## config.mk

```make
export PLATFORM = asap7
export DESIGN_NAME = tft_spi_word_serializer
export DESIGN_NICKNAME = d
export VERILOG_FILES = /design/src/rtl/tft_spi_word_serializer.sv
export SDC_FILE = /design/constraint.sdc
export NUM_CORES = 1
export LEC_CHECK = 0
export ABC_AREA = 1
export BUFFER_PORTS_ARGS = -buffer_cell BUFx2_ASAP7_75t_R
export CAP_MARGIN = 10
export CORE_MARGIN = 1.5
export CORE_UTILIZATION = 25
export CORNER = TC
export CTS_CLUSTER_DIAMETER = 15
export DETAILED_ROUTE_END_ITERATION = 16
export PLACE_DENSITY = 0.48
export SLEW_MARGIN = 0
export SYNTH_ARGS = -nofsm -noshare
export SYNTH_HDL_FRONTEND = slang
export SYNTH_SLANG_ARGS = --single-unit
```

## constraint.sdc

```tcl
# times in ps, capacitances in fF
create_clock -name CLK -period 300 [get_ports CLK]
set_clock_uncertainty 5 [all_clocks]
set_input_delay 60 -clock CLK [delete_from_list [all_inputs] [get_ports CLK]]
set_output_delay 60 -clock CLK [all_outputs]
set_load 1 [all_outputs]
```

## src/rtl/tft_spi_word_serializer.sv

```systemverilog
// Shifts one 16-bit word plus its RS flag out on a 4-wire, mode-0 SPI bus, or idles
// the bus for one word time on a delay slot. Both slot kinds take 33*CLK_DIV+1 cycles.
module tft_spi_word_serializer #(
   parameter int CLK_DIV   = 4,
   parameter int WORD_BITS = 16
) (
   input  logic                 CLK,
   input  logic                 RSTn,
   input  logic [WORD_BITS-1:0] Data,
   input  logic                 RS,
   input  logic                 CS,
   input  logic                 Start,
   output logic                 Ready,
   output logic                 Done,
   output logic                 SCK,
   output logic                 MOSI,
   output logic                 TFT_RS,
   output logic                 TFT_CS
);

   localparam int DIV_W = 8;
   localparam int BIT_W = $clog2(WORD_BITS);
   localparam int DLY_W = $clog2((2 * WORD_BITS + 1) * 255);
   localparam int DELAY_LEN = (2 * WORD_BITS + 1) * CLK_DIV;

   localparam logic [DIV_W-1:0] DIV_LAST   = DIV_W'(CLK_DIV - 1);
   localparam logic [BIT_W-1:0] BIT_TOP    = BIT_W'(WORD_BITS - 1);
   localparam logic [DLY_W-1:0] DELAY_LAST = DLY_W'(DELAY_LEN - 1);

   typedef enum logic [1:0] {
      IDLE,
      SHIFT,
      HOLD,
      DELAY
   } state_t;

   state_t               state_reg;
   logic [DIV_W-1:0]     div_reg;
   logic [BIT_W-1:0]     bit_reg;
   logic [DLY_W-1:0]     delay_reg;
   logic [WORD_BITS-1:0] shift_reg;
   logic [WORD_BITS-1:0] shift_next;
   logic                 ready_reg;
   logic                 done_reg;
   logic                 sck_reg;
   logic                 mosi_reg;
   logic                 tft_rs_reg;
   logic                 tft_cs_reg;

   // Rotate left so the next bit to send always sits at the MSB.
   assign shift_next[0] = shift_reg[WORD_BITS-1];
   generate
      for (genvar gi = 1; gi < WORD_BITS; gi++) begin : g_shift
         assign shift_next[gi] = shift_reg[gi-1];
      end
   endgenerate

   always_ff @(posedge CLK or negedge RSTn) begin
      if (!RSTn) begin
         state_reg  <= IDLE;
         div_reg    <= '0;
         bit_reg    <= '0;
         delay_reg  <= '0;
         shift_reg  <= '0;
         ready_reg  <= 1'b0;
         done_reg   <= 1'b0;
         sck_reg    <= 1'b0;
         mosi_reg   <= 1'b0;
         tft_rs_reg <= 1'b0;
         tft_cs_reg <= 1'b1;
      end else begin
         done_reg <= 1'b0;
         case (state_reg)
            IDLE: begin
               ready_reg <= 1'b1;
               if (Start && ready_reg) begin
                  ready_reg <= 1'b0;
                  div_reg   <= '0;
                  bit_reg   <= BIT_TOP;
                  delay_reg <= '0;
                  shift_reg <= Data;
                  sck_reg   <= 1'b0;
                  if (!CS) begin
                     state_reg  <= SHIFT;
                     tft_cs_reg <= 1'b0;
                     tft_rs_reg <= RS;
                     mosi_reg   <= Data[WORD_BITS-1];
                  end else begin
                     // Delay slot: bus stays idle and TFT_RS keeps its last value.
                     state_reg  <= DELAY;
                     tft_cs_reg <= 1'b1;
                     mosi_reg   <= 1'b0;
                  end
               end
            end

            SHIFT: begin
               if (div_reg == DIV_LAST) begin
                  div_reg <= '0;
                  if (!sck_reg) begin
                     sck_reg <= 1'b1;
                  end else begin
                     // Falling SCK ends a bit; MOSI only moves here, while SCK is low.
                     sck_reg <= 1'b0;
                     if (bit_reg == '0) begin
                        state_reg  <= HOLD;
                        tft_cs_reg <= 1'b1;
                        mosi_reg   <= 1'b0;
                     end else begin
                        bit_reg   <= bit_reg - 1'b1;
                        shift_reg <= shift_next;
                        mosi_reg  <= shift_next[WORD_BITS-1];
                     end
                  end
               end else begin
                  div_reg <= div_reg + 1'b1;
               end
            end

            HOLD: begin
               if (div_reg == DIV_LAST) begin
                  div_reg   <= '0;
                  state_reg <= IDLE;
                  done_reg  <= 1'b1;
                  ready_reg <= 1'b1;
               end else begin
                  div_reg <= div_reg + 1'b1;
               end
            end

            DELAY: begin
               if (delay_reg == DELAY_LAST) begin
                  delay_reg <= '0;
                  state_reg <= IDLE;
                  done_reg  <= 1'b1;
                  ready_reg <= 1'b1;
               end else begin
                  delay_reg <= delay_reg + 1'b1;
               end
            end

            default: begin
               state_reg  <= IDLE;
               tft_cs_reg <= 1'b1;
               sck_reg    <= 1'b0;
               mosi_reg   <= 1'b0;
            end
         endcase
      end
   end

   assign Ready  = ready_reg;
   assign Done   = done_reg;
   assign SCK    = sck_reg;
   assign MOSI   = mosi_reg;
   assign TFT_RS = tft_rs_reg;
   assign TFT_CS = tft_cs_reg;

endmodule

```

==> results of run 1 <==
==> layer usage <==
metal / part of all wire (%) / global-route usage [%] / routed length, um
M2: 46 / 9.26 / 408
M3: 47 / 7.21 / 424
M4: 4.9 / 1.08 / 44
M5: 1.8 / 0.862 / 16
M6: 0 / 0 / 0
M7: 0 / 0 / 0
==> path summary, 6_finish.rpt <==
path	end	slack (ps)	cells after the start	start
max	shift_reg[15]	12	7	state_reg[1]
min	shift_reg[2]	10	2	RSTn
max reg2reg	shift_reg[15]	12	7	state_reg[1]
min reg2reg	TFT_CS	54	1	TFT_CS
max in group asynchronous	state_reg[1]	205	3	RSTn
min in group CLK	TFT_RS	10	2	RS
==> cells in the mapped netlist (5+ instances only) <==
master and count:
NOR3x1 5, NOR2x1 38, DFFASRHQNx1 50, BUFx6f 5, AOI21x1 12, OAI22x1 9
AO21x1 36, OAI21x1 10, NAND2x2 17, INVx1 29, AND2x2 15, AO21x2 9
NAND2x1 41, NAND3x1 29
==> metrics by stage <==
step | util, % | power [uW] | instance area (um2) | setup WS [ps] | std cells
floorplan | - | 889 | 52.1 | 31.5 | 398
global placement | 29.2 | 941 | 56.7 | 19.3 | 527
detailed placement | 29.2 | 946 | 56.7 | 13.3 | 527
CTS | 29.7 | 1060 | 57.6 | 12.6 | 535
global route | 29.7 | 1100 | 57.6 | 1.11 | 535
finish | 29.7 | 1050 | 57.6 | 11.8 | 535
==> cell families (layout without fill, tap and decap cells) <==
kind of cell | after synthesis | after routing | share of synthesized area [%]
flip-flops | 50 | 50 | 37.9
buffers and inverters | 52 | 87 | 7.56
other | 1 | 50 | 0.0875
AO/OA/AOI/OAI | 81 | 81 | 17.2
XOR/XNOR | 6 | 6 | 1.93
AND/OR/NAND/NOR | 159 | 159 | 35.3
==> power breakdown <==
part           leakage, uW  internal (uW)  switching [uW]  total (uW)
clock network      0.00106           46.9            68.2         115
logic               0.0294            247             370         617
registers          0.00802            256            62.6         319
==> area by class of cell <==
type,instances,area (um2)
clock buffer,6,0.714
tap,102,2.97
sequential,50,19.0
tie,50,2.19
inverter,37,1.84
multi-input combinational,246,27.2
timing repair buffer,43,3.60
fill,926,136
clock inverter,1,0.117
==> critical path, delay by kind of cell, from the launching register on <==
family | cells | cell delay [ps]
AND/OR/NAND/NOR | 3 | 46
flip-flops | 1 | 95
buffers and inverters | 2 | 61
AO/OA/AOI/OAI | 2 | 57
==> metrics.txt, run 1 <==
outcome finished clean; WP data required 339 ps; total power divided by cell area 18200 nW/um2; cts hold-fix bufs 1; Max-Cap Viols 0; worst min path class in2async; post-route ant nets 0; DR iter-0 viols 82; Num CTS Buffers 5; Synth Area per Inst 0.143 um2; cell at the slowest stage of the critical path DFFASRHQNx1; Slew @ Worst Pin 84.3 ps; post-CTS setup buffer count 0; Die Wd 17.1 um; detailed-route DRC error count 0; largest area contributor in the netlist DFFASRHQNx1; Slew headroom 73.7%; vias per inst 5.82; routability congestion estimate 0.524; vias in the first global route 2991; Final HPWL DP 669 um; CP Cell Sequence INVx2 -> AOI21x1 -> NAND2x1 -> NOR2x2 -> BUFx6f -> AO21x2 -> NAND2x2; Mapped Area 50.0 um2; top cells by area, synth DFFASRHQNx1, NAND3x1, NAND2x1; most frequent cells in the layout DFFASRHQNx1, TIEHIx1, NAND2x1; Routed Wire Length 893 um; synthesized flop and latch total 50; critical path launch point type flop; die area 294 um2; fmax 3470 MHz; # diodes 0; largest net degree at the start of global routing 30; global-route wire length before repair 1480 um; hold slack 10.1 ps; setup repair after global routing missed its margin no; share of the synthesized area in the top cell type 37.9%; root buf cell BUFx4; FFs w/ async S/R, synth 100%; Max clock buf depth 2; Final min period 288 ps; number of top-level pins 27; row count 51; count of cell types in the netlist 33; Leakage 0.0384 uW; CTS tree done; total core area 194 um2; Final #Nets 454; ys flop type DFFASRHQNx1; Largest register FFs 16; post_cts resized 0; Reg clk slew, reported paths 31 ps; CP Data Arrival Time 328 ps; Synth Instances 349; Global Route Usage Sum 3.78%; clock latency on the worst-skew pair 61 ps; Clock Sink Count 50; Setup Crit Path Kind reg2reg; Hold Fails Final Rpt 0; Ys Warns 1; Setup crit end kind flop; register area share after synthesis 37.9%; Final Cycle Share 96.1%; final global-route overflow total 0; Max VDD drop 5730 uV; Vias 3112; Max Slew Vio Count 0; die height 17.1 um; DR WL/cell 1.67 um; Final setup viols 0; Crit Path Max Fanout 29; DRT Pass-1 Iters 3; synth-to-layout area growth 15.2%; Max stage delay on crit path 95 ps; fraction of layout cells with a size suffix above 1 25.6%; Initial Util 25.8%; Port-buffer cells 26; Setup TNS 0 ps; H-tree levels 2
Power figures use the tool's default switching activity.
==> run 2: changes to the inputs <==
--- a/config.mk
+++ b/config.mk
@@ -8,12 +8,14 @@
 export ABC_AREA = 1
 export BUFFER_PORTS_ARGS = -buffer_cell BUFx2_ASAP7_75t_R
 export CAP_MARGIN = 10
+export CELL_PAD_IN_SITES_DETAIL_PLACEMENT = 1
+export CELL_PAD_IN_SITES_GLOBAL_PLACEMENT = 2
 export CORE_MARGIN = 1.5
 export CORE_UTILIZATION = 25
 export CORNER = TC
 export CTS_CLUSTER_DIAMETER = 15
 export DETAILED_ROUTE_END_ITERATION = 16
-export PLACE_DENSITY = 0.48
+export PLACE_DENSITY = 0.61
 export SLEW_MARGIN = 0
 export SYNTH_ARGS = -nofsm -noshare
 export SYNTH_HDL_FRONTEND = slang
==> metrics.txt, run 2 (synthesized netlist as in run 1, its figures left out) <==
total core area 194 um2 (unchanged); routability congestion estimate 0.522 (-0.29%); dpl cell area 57.2 um2 (+0.82%); most frequent cells in the layout DFFASRHQNx1, TIEHIx1, NAND2x1; Slew headroom 62.1% (-12 points); DR WL/cell 1.76 um (+5.1%); detailed-route DRC error count 0 (unchanged); die area 294 um2 (unchanged); Die Wd 17.1 um (unchanged); vias in the first global route 3129 (+4.6%); Max VDD drop 4700 uV (-18%); # diodes 0 (unchanged); Final min period 292 ps (+3.57 ps); Global Route Usage Sum 4.02% (+0.24 points); Setup Crit Path Kind reg2reg; cts hold-fix bufs 0 (-1); clock latency on the worst-skew pair 62 ps (about the same); Slew @ Worst Pin 121 ps (+37.0 ps); DRT Pass-1 Iters 2 (-1); Largest register FFs 16 (unchanged); Max-Cap Viols 0 (unchanged); Crit Path Max Fanout 37 (+28%); worst min path class in2async; setup repair after global routing missed its margin no; Vias 3143 (+1.0%); Final HPWL DP 714 um (+6.7%); root buf cell BUFx4; row count 51 (unchanged); post-CTS setup buffer count 0 (unchanged); largest net degree at the start of global routing 38 (+27%); Leakage 0.0391 uW (+1.7%); final global-route overflow total 0 (unchanged); Setup crit end kind flop; Setup TNS 0 ps (unchanged); fmax 3430 MHz (-1.2%); post-route ant nets 0 (unchanged); Reg-to-Reg Start bit_reg[0]; vias per inst 5.83 (+0.25%); Final setup viols 0 (unchanged); global-route wire length before repair 1560 um (+5.3%); Clock Sink Count 50 (unchanged); Max Slew Vio Count 0 (unchanged); number of top-level pins 27 (unchanged); Final Cell Area 58.0 um2 (+0.66%); post_cts resized 0 (unchanged); total power divided by cell area 18400 nW/um2 (+0.78%); Hold Fails Final Rpt 0 (unchanged); critical path launch point type flop; DR iter-0 viols 69 (-16%); CP Data Arrival Time 335 ps (+7 ps); Final #Nets 457 (+0.66%); fraction of layout cells with a size suffix above 1 26.3% (+0.68 points); Num CTS Buffers 5 (unchanged); outcome finished clean; Reg clk slew, reported paths 33 ps (+2 ps); synth-to-layout area growth 16.0%; Routed Wire Length 946 um (+5.9%); Initial Util 25.8% (unchanged); Setup crit start bit_reg[0]; H-tree levels 2 (unchanged); Port-buffer cells 26 (unchanged); # fillers 1053 (+14%); Final Cycle Share 97.3% (+1.2 points); WP data required 343 ps (+3 ps); die height 17.1 um (unchanged); Max clock buf depth 2 (unchanged); CTS tree done
[run 2: changes by cell type in the layout (fill, tap and decap cells not counted)]
| cell | delta |
|---|---|
| BUFx2 | -1 |
| BUFx3 | +2 |
| BUFx10 | -1 |
| BUFx6f | +2 |
| INVx3 | +1 |
| INVx6 | +1 |
[run 2: where the power goes]
part	internal (uW)	switching, uW	leakage (uW)
clock	36.8	74.4	0.000981
sequential	256	57.9	0.00802
combinational	262	379	0.0301
total	555	511	0.0391
[run 2: critical path, stage by stage, from the launching register on]
cell and delay (ps):
DFFASRHQNx1 86, NAND2x2 27, NOR2x1 22, AND2x2 31, NAND2x2 12, BUFx6f 34, NAND3x1 25, NAND2x2 16
[run 2: metrics by stage]
| step | setup slack [ps] | util [%] | std cells | power [uW] | hold WS (ps) |
|---|---|---|---|---|---|
| 2_1_floorplan | 31.5 | - | 398 | 889 | 28.3 |
| 3_3_place_gp | 24.7 | 29.4 | 531 | 964 | 54.1 |
| 3_5_place_dp | 18.4 | 29.4 | 531 | 968 | 54.9 |
| 4_1_cts | 15.2 | 29.9 | 539 | 1080 | 5.36 |
| 5_1_grt | 1.22 | 29.9 | 539 | 1120 | 2.83 |
| 6_report | 8.23 | 29.9 | 539 | 1070 | 7.57 |
[run 2: worst paths after layout]
check                                 to  slack, ps  cells past startpoint
setup / recovery           shift_reg[11]          8                      7
hold / removal             shift_reg[14]          8                      1
setup reg to reg           shift_reg[11]          8                      7
hold reg to reg                   TFT_CS         53                      1
max in group asynchronous   delay_reg[0]        205                      2
min in group CLK                  TFT_RS          8                      2
[run 2: routing by layer]
metal  routed length, um  global-route usage [%]  vias up
M1                     -                       -     1258
M6                     0                       0        0
M3                   456                    7.83       68
M7                     0                       0        -
M2                   429                    9.52     1800
M4                    40                    1.18       17
M5                    19                    1.05        0
[run 2: area by class of cell]
class                   instances  area [um2]  area share, %
clock buffers                   5       0.510          0.880
inverters                      37        1.84           3.17
clock inverters                 3       0.306          0.528
multi-input cells             246        27.2           46.9
flip-flops and latches         50        19.0           32.7
tie cells                      50        2.19           3.77
well taps                     102        2.97           5.13
repair buffers                 46        3.99           6.89
==> run 3: changes to the inputs <==
--- a/config.mk
+++ b/config.mk
@@ -5,7 +5,6 @@
 export SDC_FILE = /design/constraint.sdc
 export NUM_CORES = 1
 export LEC_CHECK = 0
-export ABC_AREA = 1
 export BUFFER_PORTS_ARGS = -buffer_cell BUFx2_ASAP7_75t_R
 export CAP_MARGIN = 10
 export CELL_PAD_IN_SITES_DETAIL_PLACEMENT = 1
==> metrics.txt, run 3 <==
final global-route overflow total 0 (unchanged); Slew @ Worst Pin 106 ps (-15.6 ps); power consumption 877 uW (-18%); root buf cell BUFx4; Max-Cap Viols 0 (unchanged); Routed Wire Length 883 um (-6.7%); post-CTS setup buffer count 0 (unchanged); vias per inst 6.14 (+5.3%); post_cts resized 0 (unchanged); Ys Warns 1 (unchanged); cts hold-fix bufs 0 (unchanged); Largest register FFs 16 (unchanged); Final min period 285 ps (-6.52 ps); DR WL M3 422 um (-7.5%); Mapped Area 40.8 um2 (-18%); Setup Crit Path Kind reg2reg; Reg clk slew, reported paths 31 ps (-2 ps); FF-to-FF End shift_reg[3]; Finished Core Util 31.6% (+1.7 points); synth-to-layout area growth 22.6%; WP data required 338 ps (-5 ps); Final #Nets 401 (-12%); largest net degree at the start of global routing 38 (unchanged); pre-CTS setup slack 13.1 ps (-5.28 ps); CP Data Arrival Time 323 ps (-12 ps); die area 249 um2 (-15%); fmax 3510 MHz (+2.3%); global-route wire length before repair 1450 um (-7.1%); Hold Fails Final Rpt 0 (unchanged); sw frac 41.9% (-6.1 points); WL M2 389 um (-9.3%); setup slack, reg-to-reg 15 ps (+7 ps); Port-buffer cells 26 (unchanged); DR WL/cell 1.87 um (+6.4%); H-tree levels 2 (unchanged); Synth Area per Inst 0.146 um2 (+2.0%); share of the synthesized area in the top cell type 46.5% (+8.6 points); worst min path class in2async; critical path launch point type flop; Final Cycle Share 95.1% (-2.2 points); DR iter-0 viols 98 (+42%); Max Slew Vio Count 0 (unchanged); Max clock buf depth 2 (unchanged); Reg-to-Reg Start bit_reg[1]; synth cell count leaders DFFASRHQNx1, INVx1, AOI21x1, NAND2x1, OA211x2; Setup crit start bit_reg[1]; CTS tree done; die height 15.8 um (-8.0%); post-route ant nets 0 (unchanged); Int Pwr 509 uW (-8.1%); total power divided by cell area 17500 nW/um2 (-4.7%); setup repair after global routing missed its margin no; DRT Pass-1 Iters 3 (+1); sw power 367 uW (-28%); Setup crit end kind flop; synthesized flop and latch total 50 (unchanged); Comb pwr share 52.8% (-7.3 points); Worst Slack Setup Final 14.8 ps (+6.52 ps); hold slack 1.79 ps (-5.79 ps); Leakage 0.0360 uW (-7.8%); # diodes 0 (unchanged); FFs w/ async S/R, synth 100% (unchanged); number of top-level pins 27 (unchanged); vias in the first global route 2835 (-9.4%); Clock power frac 12.0% (+1.6 points); count of cell types in the netlist 31 (-6.1%); register area share after synthesis 46.5% (+8.6 points); Final HPWL DP 640 um (-10%); clock latency on the worst-skew pair 61 ps (-2 ps); Max VDD drop 3430 uV (-27%); Slew headroom 67.0% (+4.9 points); top-count cell post-synth DFFASRHQNx1; M4 WL 44 um (+10%); detailed-route DRC error count 0 (unchanged); most frequent cells in the layout DFFASRHQNx1, TIEHIx1, INVx1; Final setup viols 0 (unchanged); ys flop type DFFASRHQNx1; top cells by area, synth DFFASRHQNx1, AOI21x1, OA211x2; largest area contributor in the netlist DFFASRHQNx1; Global Route Usage Sum 4.51% (+0.49 points); Clock Sink Count 50 (unchanged); Synth Instances 279 (-20%); Worst R2R Path Depth 5 (-2); routability congestion estimate 0.517 (-1.1%); Reg power frac 35.1% (+5.6 points); fraction of layout cells with a size suffix above 1 32.5% (+6.2 points); Setup TNS 0 ps (unchanged); Die Wd 15.8 um (-8.0%); Vias 2905 (-7.6%); total core area 158 um2 (-18%); outcome finished clean; Initial Util 25.8% (about the same); Crit Path Max Fanout 18 (-51%); Num CTS Buffers 5 (unchanged); row count 46 (-9.8%)
run 3: cell types whose count changed in the layout (fill, tap and decap cells not counted), sizes merged, moves of 11 or more:
cell / delta
AO21: -25
AOI21: +13
NAND2: -33
NOR2: -28
OA211: +22
OA21: +11
NAND3: -29
run 3: cell families (layout without fill, tap and decap cells):
kind of cell / after synthesis / count (layout) / share of synthesized area, %
buf+inv: 39 / 92 / 5.51
simple gates: 91 / 91 / 21.0
xor+xnor: 6 / 6 / 2.36
other cells: 1 / 50 / 0.107
compound gates: 92 / 92 / 24.5
flops: 50 / 50 / 46.5
run 3: critical path: stages (launching register included):
cell and delay [ps]:
DFFASRHQNx1 80, AND4x1 46, NOR3x1 22, AO21x2 47, OA211x2 50, AOI21x1 13
run 3: cell type report:
| type | instances | area [um2] |
|---|---|---|
| Clock buffer | 5 | 0.510 |
| Clock inverter | 3 | 0.248 |
| Fill cell | 883 | 108 |
| Inverter | 29 | 1.28 |
| Multi-Input combinational cell | 189 | 19.5 |
| Sequential cell | 50 | 19.0 |
| Tap cell | 92 | 2.68 |
| Tie cell | 50 | 2.19 |
| Timing Repair Buffer | 55 | 4.61 |
run 3: worst max path at each step:
stage	end
5_1_grt	MOSI
4_1_cts	delay_reg[10]
3_5_place_dp	shift_reg[6]
2_1_floorplan	shift_reg[10]
3_3_place_gp	shift_reg[15]
6_report	shift_reg[3]
run 3: metrics by stage:
step           cell area (um2)  instances
2_1_floorplan             42.9        328
3_3_place_gp              49.1        464
3_5_place_dp              49.1        464
4_1_cts                   49.9        472
5_1_grt                   50.0        473
6_report                  50.0        473
run 3: power groups by stage:
| stage | clock (uW) | combinational [uW] | sequential [uW] |
|---|---|---|---|
| 2_1_floorplan | 0 | 363 | 311 |
| 3_3_place_gp | 0 | 460 | 315 |
| 3_5_place_dp | 0 | 464 | 315 |
| 4_1_cts | 111 | 465 | 309 |
| 5_1_grt | 117 | 492 | 313 |
| 6_report | 106 | 463 | 308 |
run 3: metal layers:
metal	vias up	part of all wire [%]	global-route usage [%]
M2	1691	44	10.3
M4	18	5.0	1.63
M3	68	48	8.91
M6	0	0	0
M1	1128	-	-
M5	0	3.1	1.10
M7	-	0	0
